==> src/rtl/gain_cfg_axil_master.sv <==
// AXI-Lite write initiator that programs GAIN_L, GAIN_R, then CTRL of the gain block.
// Define GAIN_CFG_READBACK_EN to read all three registers back and verify them.
`timescale 1ns/1ps
module gain_cfg_axil_master #(
   parameter int ADDR_WIDTH     = 4,
   parameter int TIMEOUT_CYCLES = 256,
   parameter int GAIN_WIDTH     = 16
) (
   input  logic                  aclk,
   input  logic                  areset,
   input  logic                  cmd_valid,
   output logic                  cmd_ready,
   input  logic                  cmd_enable,
   input  logic [GAIN_WIDTH-1:0] cmd_gain_l,
   input  logic [GAIN_WIDTH-1:0] cmd_gain_r,
   output logic                  busy,
   output logic                  done,
   output logic                  err,
   output logic [1:0]            err_code,
   output logic [ADDR_WIDTH-1:0] m_axi_awaddr,
   output logic                  m_axi_awvalid,
   input  logic                  m_axi_awready,
   output logic [31:0]           m_axi_wdata,
   output logic [3:0]            m_axi_wstrb,
   output logic                  m_axi_wvalid,
   input  logic                  m_axi_wready,
   input  logic [1:0]            m_axi_bresp,
   input  logic                  m_axi_bvalid,
   output logic                  m_axi_bready,
   output logic [ADDR_WIDTH-1:0] m_axi_araddr,
   output logic                  m_axi_arvalid,
   input  logic                  m_axi_arready,
   input  logic [31:0]           m_axi_rdata,
   input  logic [1:0]            m_axi_rresp,
   input  logic                  m_axi_rvalid,
   output logic                  m_axi_rready
);

   localparam logic [2:0] S_IDLE    = 3'd0;
   localparam logic [2:0] S_WR_ADDR = 3'd1;
   localparam logic [2:0] S_WR_RESP = 3'd2;
   localparam logic [2:0] S_RD_ADDR = 3'd3;
   localparam logic [2:0] S_RD_DATA = 3'd4;
   localparam logic [2:0] S_DONE    = 3'd5;
   localparam logic [2:0] S_ERR     = 3'd6;

   localparam int TW = $clog2(TIMEOUT_CYCLES);

   logic [2:0]            state;
   logic [1:0]            idx;
   logic [GAIN_WIDTH-1:0] gl_q;
   logic [GAIN_WIDTH-1:0] gr_q;
   logic                  en_q;
   logic [TW-1:0]         tcnt;
   logic                  aw_hs;
   logic                  w_hs;
   logic                  tmo;

   // Register sequence index: 0 = GAIN_L, 1 = GAIN_R, 2 = CTRL
   function automatic logic [ADDR_WIDTH-1:0] reg_addr(input logic [1:0] i);
      case (i)
         2'd0:    reg_addr = ADDR_WIDTH'(4);
         2'd1:    reg_addr = ADDR_WIDTH'(8);
         default: reg_addr = '0;
      endcase
   endfunction

   function automatic logic [31:0] reg_data(
      input logic [1:0]            i,
      input logic [GAIN_WIDTH-1:0] gl,
      input logic [GAIN_WIDTH-1:0] gr,
      input logic                  en
   );
      case (i)
         2'd0:    reg_data = 32'(gl);
         2'd1:    reg_data = 32'(gr);
         default: reg_data = {31'b0, en};
      endcase
   endfunction

   assign aw_hs = m_axi_awvalid && m_axi_awready;
   assign w_hs  = m_axi_wvalid && m_axi_wready;
   assign tmo   = (tcnt == TW'(TIMEOUT_CYCLES - 1));

`ifdef GAIN_CFG_READBACK_EN
   logic [ADDR_WIDTH-1:0] ar_addr;
   logic                  ar_valid;
`endif

   always_ff @(posedge aclk or posedge areset) begin
      if (areset) begin
         state         <= S_IDLE;
         idx           <= '0;
         gl_q          <= '0;
         gr_q          <= '0;
         en_q          <= 1'b0;
         tcnt          <= '0;
         err_code      <= 2'b00;
         m_axi_awaddr  <= '0;
         m_axi_wdata   <= '0;
         m_axi_awvalid <= 1'b0;
         m_axi_wvalid  <= 1'b0;
`ifdef GAIN_CFG_READBACK_EN
         ar_addr       <= '0;
         ar_valid      <= 1'b0;
`endif
      end else begin
         tcnt <= tcnt + TW'(1);
         case (state)
            S_IDLE: begin
               tcnt <= '0;
               if (cmd_valid) begin
                  gl_q          <= cmd_gain_l;
                  gr_q          <= cmd_gain_r;
                  en_q          <= cmd_enable;
                  err_code      <= 2'b00;
                  idx           <= 2'd0;
                  m_axi_awaddr  <= reg_addr(2'd0);
                  m_axi_wdata   <= 32'(cmd_gain_l);
                  m_axi_awvalid <= 1'b1;
                  m_axi_wvalid  <= 1'b1;
                  state         <= S_WR_ADDR;
               end
            end
            S_WR_ADDR: begin
               if (aw_hs) m_axi_awvalid <= 1'b0;
               if (w_hs) m_axi_wvalid <= 1'b0;
               // AW and W may complete in either order or together
               if ((!m_axi_awvalid || m_axi_awready) &&
                   (!m_axi_wvalid || m_axi_wready)) begin
                  tcnt  <= '0;
                  state <= S_WR_RESP;
               end else if (aw_hs || w_hs) begin
                  tcnt <= '0;
               end else if (tmo) begin
                  tcnt          <= '0;
                  m_axi_awvalid <= 1'b0;
                  m_axi_wvalid  <= 1'b0;
                  err_code      <= 2'b10;
                  state         <= S_ERR;
               end
            end
            S_WR_RESP: begin
               if (m_axi_bvalid) begin
                  tcnt <= '0;
                  if (m_axi_bresp != 2'b00) begin
                     err_code <= 2'b01;
                     state    <= S_ERR;
                  end else if (idx == 2'd2) begin
`ifdef GAIN_CFG_READBACK_EN
                     idx      <= 2'd0;
                     ar_addr  <= reg_addr(2'd0);
                     ar_valid <= 1'b1;
                     state    <= S_RD_ADDR;
`else
                     state    <= S_DONE;
`endif
                  end else begin
                     idx           <= idx + 2'd1;
                     m_axi_awaddr  <= reg_addr(idx + 2'd1);
                     m_axi_wdata   <= reg_data(idx + 2'd1, gl_q, gr_q, en_q);
                     m_axi_awvalid <= 1'b1;
                     m_axi_wvalid  <= 1'b1;
                     state         <= S_WR_ADDR;
                  end
               end else if (tmo) begin
                  tcnt     <= '0;
                  err_code <= 2'b10;
                  state    <= S_ERR;
               end
            end
`ifdef GAIN_CFG_READBACK_EN
            S_RD_ADDR: begin
               if (m_axi_arready) begin
                  tcnt     <= '0;
                  ar_valid <= 1'b0;
                  state    <= S_RD_DATA;
               end else if (tmo) begin
                  tcnt     <= '0;
                  ar_valid <= 1'b0;
                  err_code <= 2'b10;
                  state    <= S_ERR;
               end
            end
            S_RD_DATA: begin
               if (m_axi_rvalid) begin
                  tcnt <= '0;
                  if (m_axi_rresp != 2'b00) begin
                     err_code <= 2'b01;
                     state    <= S_ERR;
                  end else if (m_axi_rdata != reg_data(idx, gl_q, gr_q, en_q)) begin
                     err_code <= 2'b11;
                     state    <= S_ERR;
                  end else if (idx == 2'd2) begin
                     state <= S_DONE;
                  end else begin
                     idx      <= idx + 2'd1;
                     ar_addr  <= reg_addr(idx + 2'd1);
                     ar_valid <= 1'b1;
                     state    <= S_RD_ADDR;
                  end
               end else if (tmo) begin
                  tcnt     <= '0;
                  err_code <= 2'b10;
                  state    <= S_ERR;
               end
            end
`endif
            S_DONE, S_ERR: begin
               tcnt  <= '0;
               state <= S_IDLE;
            end
            default: begin
               tcnt  <= '0;
               state <= S_IDLE;
            end
         endcase
      end
   end

   assign cmd_ready    = (state == S_IDLE);
   assign busy         = (state == S_WR_ADDR) || (state == S_WR_RESP) ||
                         (state == S_RD_ADDR) || (state == S_RD_DATA);
   assign done         = (state == S_DONE);
   assign err          = (state == S_ERR);
   assign m_axi_bready = (state == S_WR_RESP);
   assign m_axi_wstrb  = 4'hF;

`ifdef GAIN_CFG_READBACK_EN
   assign m_axi_araddr  = ar_addr;
   assign m_axi_arvalid = ar_valid;
   assign m_axi_rready  = (state == S_RD_DATA);
`else
   assign m_axi_araddr  = '0;
   assign m_axi_arvalid = 1'b0;
   assign m_axi_rready  = 1'b0;
   logic unused_rd;
   assign unused_rd = ^{m_axi_arready, m_axi_rdata, m_axi_rresp, m_axi_rvalid};
`endif

endmodule
==> config.mk <==
export PLATFORM = ihp-sg13g2
export DESIGN_NAME = gain_cfg_axil_master
export DESIGN_NICKNAME = d
export VERILOG_FILES = /design/src/rtl/gain_cfg_axil_master.sv
export SDC_FILE = /design/constraint.sdc
export NUM_CORES = 1
export LEC_CHECK = 0
export ABC_AREA = 0
export BUFFER_PORTS_ARGS = -buffer_cell sg13g2_buf_2
export CORE_MARGIN = 18
export CORE_UTILIZATION = 51
export DETAILED_ROUTE_END_ITERATION = 16
export PLACE_DENSITY = 0.9
export SLEW_MARGIN = 0
export SYNTH_ARGS = -nofsm -noshare
export SYNTH_HDL_FRONTEND = slang
export SYNTH_SLANG_ARGS = --single-unit
==> constraint.sdc <==
create_clock -name aclk -period 2 [get_ports aclk]
set_clock_uncertainty 0.2 [all_clocks]
set_input_delay 0.1 -clock aclk [delete_from_list [all_inputs] [get_ports aclk]]
set_output_delay 0.1 -clock aclk [all_outputs]
set_load 0.01 [all_outputs]
==> results of run 1 <==
[Yosys cell counts (all sizes together) (5+ instances only)]
cell type / instances / area share [%]
buf: 47 / 7.5
o21ai: 22 / 3.2
nand2: 27 / 3.2
nor3: 5 / 1.1
nor2: 34 / 4.1
dfrbpq: 68 / 54
nand3: 8 / 1.2
mux2: 37 / 11
a21oi: 18 / 2.7
and2: 8 / 1.2
a22oi: 25 / 4.4
inv: 13 / 1.2
[routing by layer]
metal	up-vias	global-route usage, %
Metal4	3	0
Metal2	1291	23.63
Metal5	-	0
Metal1	1458	-
Metal3	79	11.70
[cell families (layout without fill, tap and decap cells)]
family,Yosys count,in the layout,synth area share [%]
xor gates and xnor gates,8,8,1.888
other,2,28,0.2360
DFF,68,68,54.17
and+or+nand+nor,96,96,13.01
buffers and inverters,60,187,8.644
muxes,37,37,10.92
AOI/OAI and AO/OA,69,69,11.14
[worst paths after layout]
kind | start | to | slack [ps] | cells after the start
worst max-delay path | tcnt[0]$_DFF_PP0_ | m_axi_wvalid$_DFFE_PP0P_ | 330 | 6
worst min-delay path | m_axi_wdata[12]$_DFFE_PP0P_ | m_axi_wdata[12]$_DFFE_PP0P_ | 80 | 2
worst max register to register | tcnt[0]$_DFF_PP0_ | m_axi_wvalid$_DFFE_PP0P_ | 330 | 6
worst min register to register | m_axi_wdata[12]$_DFFE_PP0P_ | m_axi_wdata[12]$_DFFE_PP0P_ | 80 | 2
max in group asynchronous | areset | gr_q[9]$_DFFE_PP0P_ | 800 | 6
min in group asynchronous | areset | m_axi_awvalid$_DFFE_PP0P_ | 250 | 3
[flip-flops by register name, indices dropped and copies added, names as in the netlist]
name and cells:
state 3, m_axi_awvalid 1, idx 2, en_q 1, m_axi_awaddr 2, m_axi_wvalid 1, gl_q 16, gr_q 16
tcnt 8, m_axi_wdata 16, err_code 2
[metrics by stage]
step	utilization [%]	std cells
2_1_floorplan	-	366
3_3_place_gp	58.44	421
3_5_place_dp	58.44	421
4_1_cts	68.45	493
5_1_grt	68.45	493
6_report	68.45	493
[cell usage in the layout (no fill, tap or decap), types with 8 or more instances in the layout]
cell and count:
buf_8 17, dlygate4sd3_1 43, nand2_1 26, o21ai_1 22
mux2_1 37, tielo 24, a21oi_1 18, nor2_1 32
and2_1 8, a22oi_1 25, dfrbpq_1 68, nand3_1 8
buf_2 74, buf_1 27, inv_1 25
[power by group through the flow]
stage / Sequential (mW) / Combinational, mW / Clock [mW]
floorplan: 2.82 / 0.961 / 0
global placement: 2.82 / 1.26 / 0
detailed placement: 2.85 / 1.31 / 0
CTS: 2.83 / 1.39 / 1.02
global route: 2.88 / 1.53 / 1.10
finish: 2.83 / 1.40 / 1.00
[final cells by class]
cell class / count / area, sq um
timing repair buffer: 145 / 1593
inverter: 13 / 70.76
sequential: 68 / 3331
clock buffer: 17 / 391.9
multi-input combinational: 210 / 2273
clock inverter: 12 / 65.32
fill: 529 / 3654
tie: 28 / 203.2
[what timing repair did]
action / 4_1_cts / 5_1_grt
hold buffers: 43 / 0
setup buffers: 0 / 0
hold endpoints to repair: 61 / 0
[critical path: stages, from the launching register on]
cell and delay (ps):
dfrbpq_1 220, nand4_1 320, nor2_1 190, nand2_1 130
nand2_1 60, dlygate4sd3_1 370, a22oi_1 50
==> summary.txt, run 1 <==
Finish
  • N_diodes: 0
  • Fin nets: 560
  • Layout area overhead: 28.91%
  • Fin area: 7929 sq um
  • Ratio of cells with drive above 1 in the final layout: 19.88%

Pwr
  • Combinational share of power: 26.7%
  • Peak VDD IR: 5.921 mV
  • Sw Pwr: 1.286 mW
  • Internal power: about 3.9 mW
  • LEAKAGE: 291.4 nW
  • Sequential power share: 54.2%
  • Total power: 5.231 mW
  • Power density cells: 659.8 nW/um^2
  • Clock power share: 19.1%
  • Sw frac: 24.58%

Place
  • Detailed Place HPWL: a little over 9000 um
  • IO buf count: 67
  • Placement Cell Area: 6770 sq um
  • Place WS: 522.5 ps
  • GPL Wtd Cong: 0.5337

Timing
  • Hold Slack: 83.85 ps
  • Final period util: 83.31%
  • Setup TNS: 0 ps
  • Setup-failing EPs final: 0
  • Rel. slew slack: 86.11%
  • Final worst slack: between 300 and 400 ps
  • FMAX: 600.2 MHz
  • Max-fanout violation count: 1
  • Fin. Hold Viols: 0
  • RSZ-0062 raised after global routing: false
  • Worst-Margin Slew: 348.3 ps
  • Fin. max-slew vios: 0
  • Crit path time final: 1666 ps

Clock network
  • CTS tree: done
  • Num Clock Sinks: 68
  • Root buffer cell: buf_4
  • Resize count post-CTS: 0
  • Bufs on Longest Clock Path: 2
  • H-tree Lvls: 4
  • CTS clk-pin slew, worst paths: around 30 ps
  • CTS buffer count: 17
  • Clock Latency Late Sink: 330 ps

Critical path
  • Worst Path Required: roughly 2000 ps
  • Worst path arrival time: 1670 ps
  • Critical path fanouts, max: 5
  • Worst Path Class, Setup: flip-flop to flip-flop
  • Startpoint Class: flip-flop
  • Critical Path Sink Type: flip-flop

Status
  • Status: complete, but fails checks
  • Failing checks: fanout limit

Drt
  • Vias: 2831
  • TritonRoute pass-1 iters: 4
  • Vias/cell: between 5 and 6
  • Metal3 wire length: 5206 um
  • WL/cell: 26.01 um
  • Routed wire length: 12820 um
  • ANT nets after route: 0
  • DR WL Metal4: 439 um
  • WL Metal2: between 7000 and 8000 um
  • Remaining DRCs: 0
  • Max layer used: Metal5
  • Drt initial violations: 220

Yosys
  • Synth cell types: 28
  • Ys flop type: dfrbpq_1
  • #FFs+latches synth: 68
  • Syn. warnings: 1
  • Cells after synthesis: between 300 and 400
  • Mapped Area: 6151 sq um
  • Avg Inst Size Synth: 18.09 sq um
  • Seq/Total Area, Yosys: 54.17%

GRT
  • Grt total ovfl: 0
  • Antenna violations before repair: 0
  • Vias in the first global route: 2959
  • First-pass GRT wire length: 19870 um
  • GR Util All Layers: under 10%
  • Pin count of the biggest net entering global routing: 17

Floorplan
  • Core area: 11580 sq um
  • Starting Density: a little over half
  • Chip width: 145.8 um
  • I/O pin count: 132
  • Die area: 21260 sq um
  • Tap cells: 0
  • Row cnt: 28
  • Die Y: around 150 um

Job
  • Max-capacitance violation count: 0

Worst hold path
  • Worst min-delay path class: flip-flop to flip-flop
Power figures use the tool's default switching activity.
==> inputs of run 2 (changes only) <==
Clock period 2 ns to 1.7 ns, I/O delays scaled along.
==> summary.txt, run 2 (synthesized netlist as in run 1, its figures left out) <==
Status
  • Status: complete, but fails checks
  • Failing checks: fanout limit

GRT
  • First-pass GRT wire length: about 20000 um
  • Grt total ovfl: 0
  • Vias in the first global route: 2955
  • Antenna violations before repair: 0
  • GR Util All Layers: just over 8%
  • Pin count of the biggest net entering global routing: 17

Finish
  • Top flop regs: gl_q: 16 flops, gr_q: 16 flops, m_axi_wdata: 16 flops
  • Most common cell after layout, fill and taps aside: buf_2
  • Fin cells: 499
  • Fin nets: approximately 570
  • Layout area overhead: 29.53%
  • N_diodes: 0
  • Fillers: 533
  • Ratio of cells with drive above 1 in the final layout: roughly a fifth
  • Most frequent cells in the layout: 76 x buf_2, 68 x dfrbpq_1, 42 x dlygate4sd3_1, 37 x mux2_1

Timing
  • Rel. slew slack: between 80% and 90%
  • Setup TNS: 0 ps
  • Worst-Margin Slew: 285.0 ps
  • RSZ-0062 raised after global routing: false
  • Final period util: 91.32%
  • Fin. max-slew vios: 0
  • FMAX: 644.1 MHz
  • Crit path time final: 1552 ps
  • Fin. Hold Viols: 0
  • Setup-failing EPs final: 0
  • Max-fanout violation count: 1

Clock network
  • CTS tree: done
  • H-tree Lvls: 4
  • CTS clk-pin slew, worst paths: 30 ps
  • Bufs on Longest Clock Path: 2
  • Clock Latency Late Sink: between 300 and 400 ps
  • Num Clock Sinks: 68
  • CTS buffer count: 17
  • Root buffer cell: buf_4

Floorplan
  • Row cnt: 28
  • Die area: 21260 sq um
  • Starting Density: 53.10%
  • Core area: 11580 sq um
  • Die Y: roughly 150 um
  • Chip width: 145.8 um
  • Tap cells: 0
  • I/O pin count: 132

Drt
  • WL/cell: 25.00 um
  • Remaining DRCs: 0
  • TritonRoute pass-1 iters: 4
  • Routed wire length: between 10000 and 15000 um
  • Vias/cell: about 5.6
  • ANT nets after route: 0
  • Drt initial violations: 188
  • Vias: 2803

Critical path
  • Worst path arrival time: 1270 ps
  • Worst Path Class, Setup: flip-flop to output port
  • R2R Path Start: tcnt[0]$_DFF_PP0_
  • Critical Path Sink Type: output port
  • Worst setup path start: state[0]$_DFFE_PP0P_
  • Startpoint Class: flip-flop
  • Worst Path Required: 1410 ps
  • Critical path fanouts, max: 8

Job
  • Max-capacitance violation count: 0

Pwr
  • Peak VDD IR: 8.710 mV
  • Power density cells: approximately 770 nW/um^2
  • LEAKAGE: 288.7 nW

Place
  • IO buf count: 67
  • GPL Wtd Cong: 0.5394
  • Placed instance count: 426
  • Detailed Place HPWL: 9144 um

Worst hold path
  • Worst min-delay path class: flip-flop to flip-flop
  • Hold Startpoint: m_axi_wdata[9]$_DFFE_PP0P_
-- run 2: worst max-delay path: stages, from the launching register on --
cell and delay, ps:
dfrbpq_1 230, nor2_2 160, nand2_2 100, buf_1 170, buf_1 120, inv_1 60
buf_2 100
-- run 2: area by class of cell --
| cell class | instances | area, sq um | area share (%) |
|---|---|---|---|
| tie | 28 | 203.2 | 2.551 |
| clock buffer | 17 | 391.9 | 4.919 |
| clock inverter | 12 | 65.32 | 0.8199 |
| timing repair buffer | 151 | 1631 | 20.47 |
| multi-input combinational | 210 | 2273 | 28.54 |
| inverter | 13 | 70.76 | 0.8882 |
| sequential | 68 | 3331 | 41.81 |
-- run 2: path summary, 6_finish.rpt --
check | endpoint | slack, ps | depth (start not counted)
max | m_axi_bready | 150 | 6
max in group asynchronous | err_code[0]$_DFFE_PP0P_ | 360 | 6
min reg2reg | m_axi_wdata[9]$_DFFE_PP0P_ | 80 | 2
max reg2reg | m_axi_awvalid$_DFFE_PP0P_ | 170 | 6
min in group asynchronous | gr_q[0]$_DFFE_PP0P_ | 310 | 3
min | m_axi_wdata[9]$_DFFE_PP0P_ | 80 | 2
-- run 2: per-stage QoR --
step	setup WS (ps)	cell area (sq um)	hold WS (ps)	util, %	total power [mW]
floorplan	19.47	6340	16.26	-	4.446
global placement	338.5	6802	71.27	58.72	4.801
global route	30.81	7967	74.74	68.78	6.438
CTS	48.47	7953	84.07	68.66	6.133
detailed placement	301.3	6809	74.94	58.79	4.881
finish	147.5	7967	81.11	68.78	6.112
-- run 2: where the power goes --
part	switching, mW	internal, mW
clock network	0.445	0.729
registers	0.266	3.07
logic	0.768	0.832
-- run 2: metal layers --
metal | vias to the layer above | track usage, % | wire length (um)
Metal3 | 55 | 12.32 | 5314
Metal4 | 0 | 0 | 277
Metal2 | 1285 | 21.98 | 6881
Metal5 | - | 0 | 0
Metal1 | 1463 | - | -
-- run 2: what timing repair did --
action,CTS,global route
setup buffers,0,2
resized for setup,0,0
hold endpoints to repair,71,0
hold buffers,42,0
setup endpoints to repair,0,1
==> inputs of run 3 (changes only) <==
Settings changed: PLACE_DENSITY 0.9 to 0.82.
==> summary.txt, run 3 (synthesized netlist as in run 1, its figures left out) <==
GRT
  • Pin count of the biggest net entering global routing: 17
  • Grt total ovfl: 0
  • Vias in the first global route: approximately 2.9k
  • Antenna violations before repair: 0
  • First-pass GRT wire length: 18760 um
  • GR Util All Layers: 7.844%

Critical path
  • Startpoint Class: flip-flop
  • Crit-path slowest cell: dfrbpq_1
  • Critical path fanouts, max: 8
  • Crit path buffers/inverters: 4
  • Critical Path Sink Type: output port
  • Crit path max-delay family: buffers and inverters
  • Worst Path Class, Setup: flip-flop to output port
  • Critical path, cell by cell: buf_1, nand2_2, buf_1, inv_1, buf_2
  • Worst path arrival time: 1240 ps
  • Slowest stage delay, CP: 250 ps
  • Most used cell, CP: buf_1
  • Worst Path Required: 1410 ps

Clock network
  • CTS tree: done
  • CTS buffer count: 17
  • Resize count post-CTS: 0
  • Num Clock Sinks: 68
  • CTS clk-pin slew, worst paths: 30 ps
  • Root buffer cell: buf_4
  • H-tree Lvls: 4
  • Bufs on Longest Clock Path: 2
  • Clock Latency Late Sink: 330 ps

Floorplan
  • Starting Density: 53.10%
  • Die Y: around 150 um
  • Die area: approximately 21000 sq um
  • I/O pin count: roughly 130
  • Row cnt: 28
  • Core area: 11580 sq um
  • Chip width: 145.8 um
  • Tap cells: 0

Finish
  • N_diodes: 0
  • Most common cell after layout, fill and taps aside: buf_2
  • Most frequent cells in the layout: 74 x buf_2, 68 x dfrbpq_1, 42 x dlygate4sd3_1, 37 x mux2_1
  • Layout area overhead: 29.32%
  • Top flop regs: gl_q: 16 flops, gr_q: 16 flops, m_axi_wdata: 16 flops
  • Fin nets: 565
  • Fin cells: 498
  • Ratio of cells with drive above 1 in the final layout: between 10% and 20%

Drt
  • Vias: 2726
  • Remaining DRCs: 0
  • TritonRoute pass-1 iters: 4
  • Drt initial violations: 136
  • WL/cell: 24.43 um
  • Vias/cell: 5.474
  • Routed wire length: roughly 12000 um
  • ANT nets after route: 0

Worst hold path
  • Worst min-delay path class: flip-flop to flip-flop

Job
  • Max-capacitance violation count: 0

Timing
  • RSZ-0062 raised after global routing: false
  • Hold Slack: 83.97 ps
  • Max-fanout violation count: 1
  • Fin. max-slew vios: 0
  • Worst-Margin Slew: slightly below 300 ps
  • FMAX: roughly 660 MHz
  • Fin. Hold Viols: 0
  • Crit path time final: 1526 ps
  • Setup-failing EPs final: 0
  • Rel. slew slack: 88.51%
  • Setup TNS: 0 ps
  • Final period util: about nine tenths

Place
  • Detailed Place HPWL: 9070 um
  • IO buf count: between 60 and 70
  • GPL Wtd Cong: 0.5373
  • Placed instance count: 425

Status
  • Status: complete, but fails checks
  • Failing checks: fanout limit

Pwr
  • LEAKAGE: 287.9 nW
  • Power density cells: just under 800 nW/um^2
  • Peak VDD IR: 6.942 mV
run 3: changes by cell type in the layout (fill, tap and decap cells not counted), sizes merged:
cell,delta
buf,-1
run 3: path summary, 6_finish.rpt:
check / cells after the start / start / endpoint / slack, ps
worst max-delay path: 5 / state[1]$_DFFE_PP0P_ / m_axi_bready / 170
worst min-delay path: 2 / m_axi_wdata[11]$_DFFE_PP0P_ / m_axi_wdata[11]$_DFFE_PP0P_ / 80
worst max register to register: 6 / tcnt[0]$_DFF_PP0_ / m_axi_awvalid$_DFFE_PP0P_ / 230
worst min register to register: 2 / m_axi_wdata[11]$_DFFE_PP0P_ / m_axi_wdata[11]$_DFFE_PP0P_ / 80
max in group asynchronous: 5 / areset / m_axi_wdata[13]$_DFFE_PP0P_ / 500
min in group asynchronous: 3 / areset / state[0]$_DFFE_PP0P_ / 300
run 3: worst register-to-register path: stages (launching register included):
cell           delay (ps)
dfrbpq_1              230
nand4_1               190
nor2_1                130
nand2_1               110
nand2_1                60
dlygate4sd3_1         370
a22oi_1                50
run 3: timing repair:
item / CTS / global route
setup buffers: 0 / 2
hold endpoints to repair: 62 / 0
hold buffers: 42 / 0
setup endpoints to repair: 0 / 1
run 3: cell type report:
class	count	area, sq um
inverter	13	70.76
clock inverter	12	65.32
sequential	68	3331
fill	531	3629
multi-input combinational	210	2273
clock buffer	17	391.9
timing repair buffer	150	1618
tie	28	203.2
run 3: metal layers:
metal	vias up	global-route usage (%)	routed length, um	part of all wire [%]
Metal1	1466	-	-	-
Metal2	1221	20.87	6820	56
Metal4	0	0	256	2.1
Metal5	-	0	0	0
Metal3	39	11.66	5088	42
run 3: where the power goes:
| group | total (mW) | internal [mW] | switching (mW) |
|---|---|---|---|
| combinational | 1.61 | 0.838 | 0.770 |
| clock | 1.17 | 0.729 | 0.442 |
| sequential | 3.33 | 3.07 | 0.259 |
run 3: through the flow:
stage / util (%) / total power, mW / area (sq um) / setup slack (ps)
2_1_floorplan: - / 4.446 / 6340 / 19.47
3_3_place_gp: 58.68 / 4.821 / 6797 / 301.3
3_5_place_dp: 58.68 / 4.897 / 6797 / 279.3
4_1_cts: 68.55 / 6.149 / 7940 / 80.81
5_1_grt: 68.67 / 6.432 / 7954 / 18.15
6_report: 68.67 / 6.110 / 7954 / 174.1
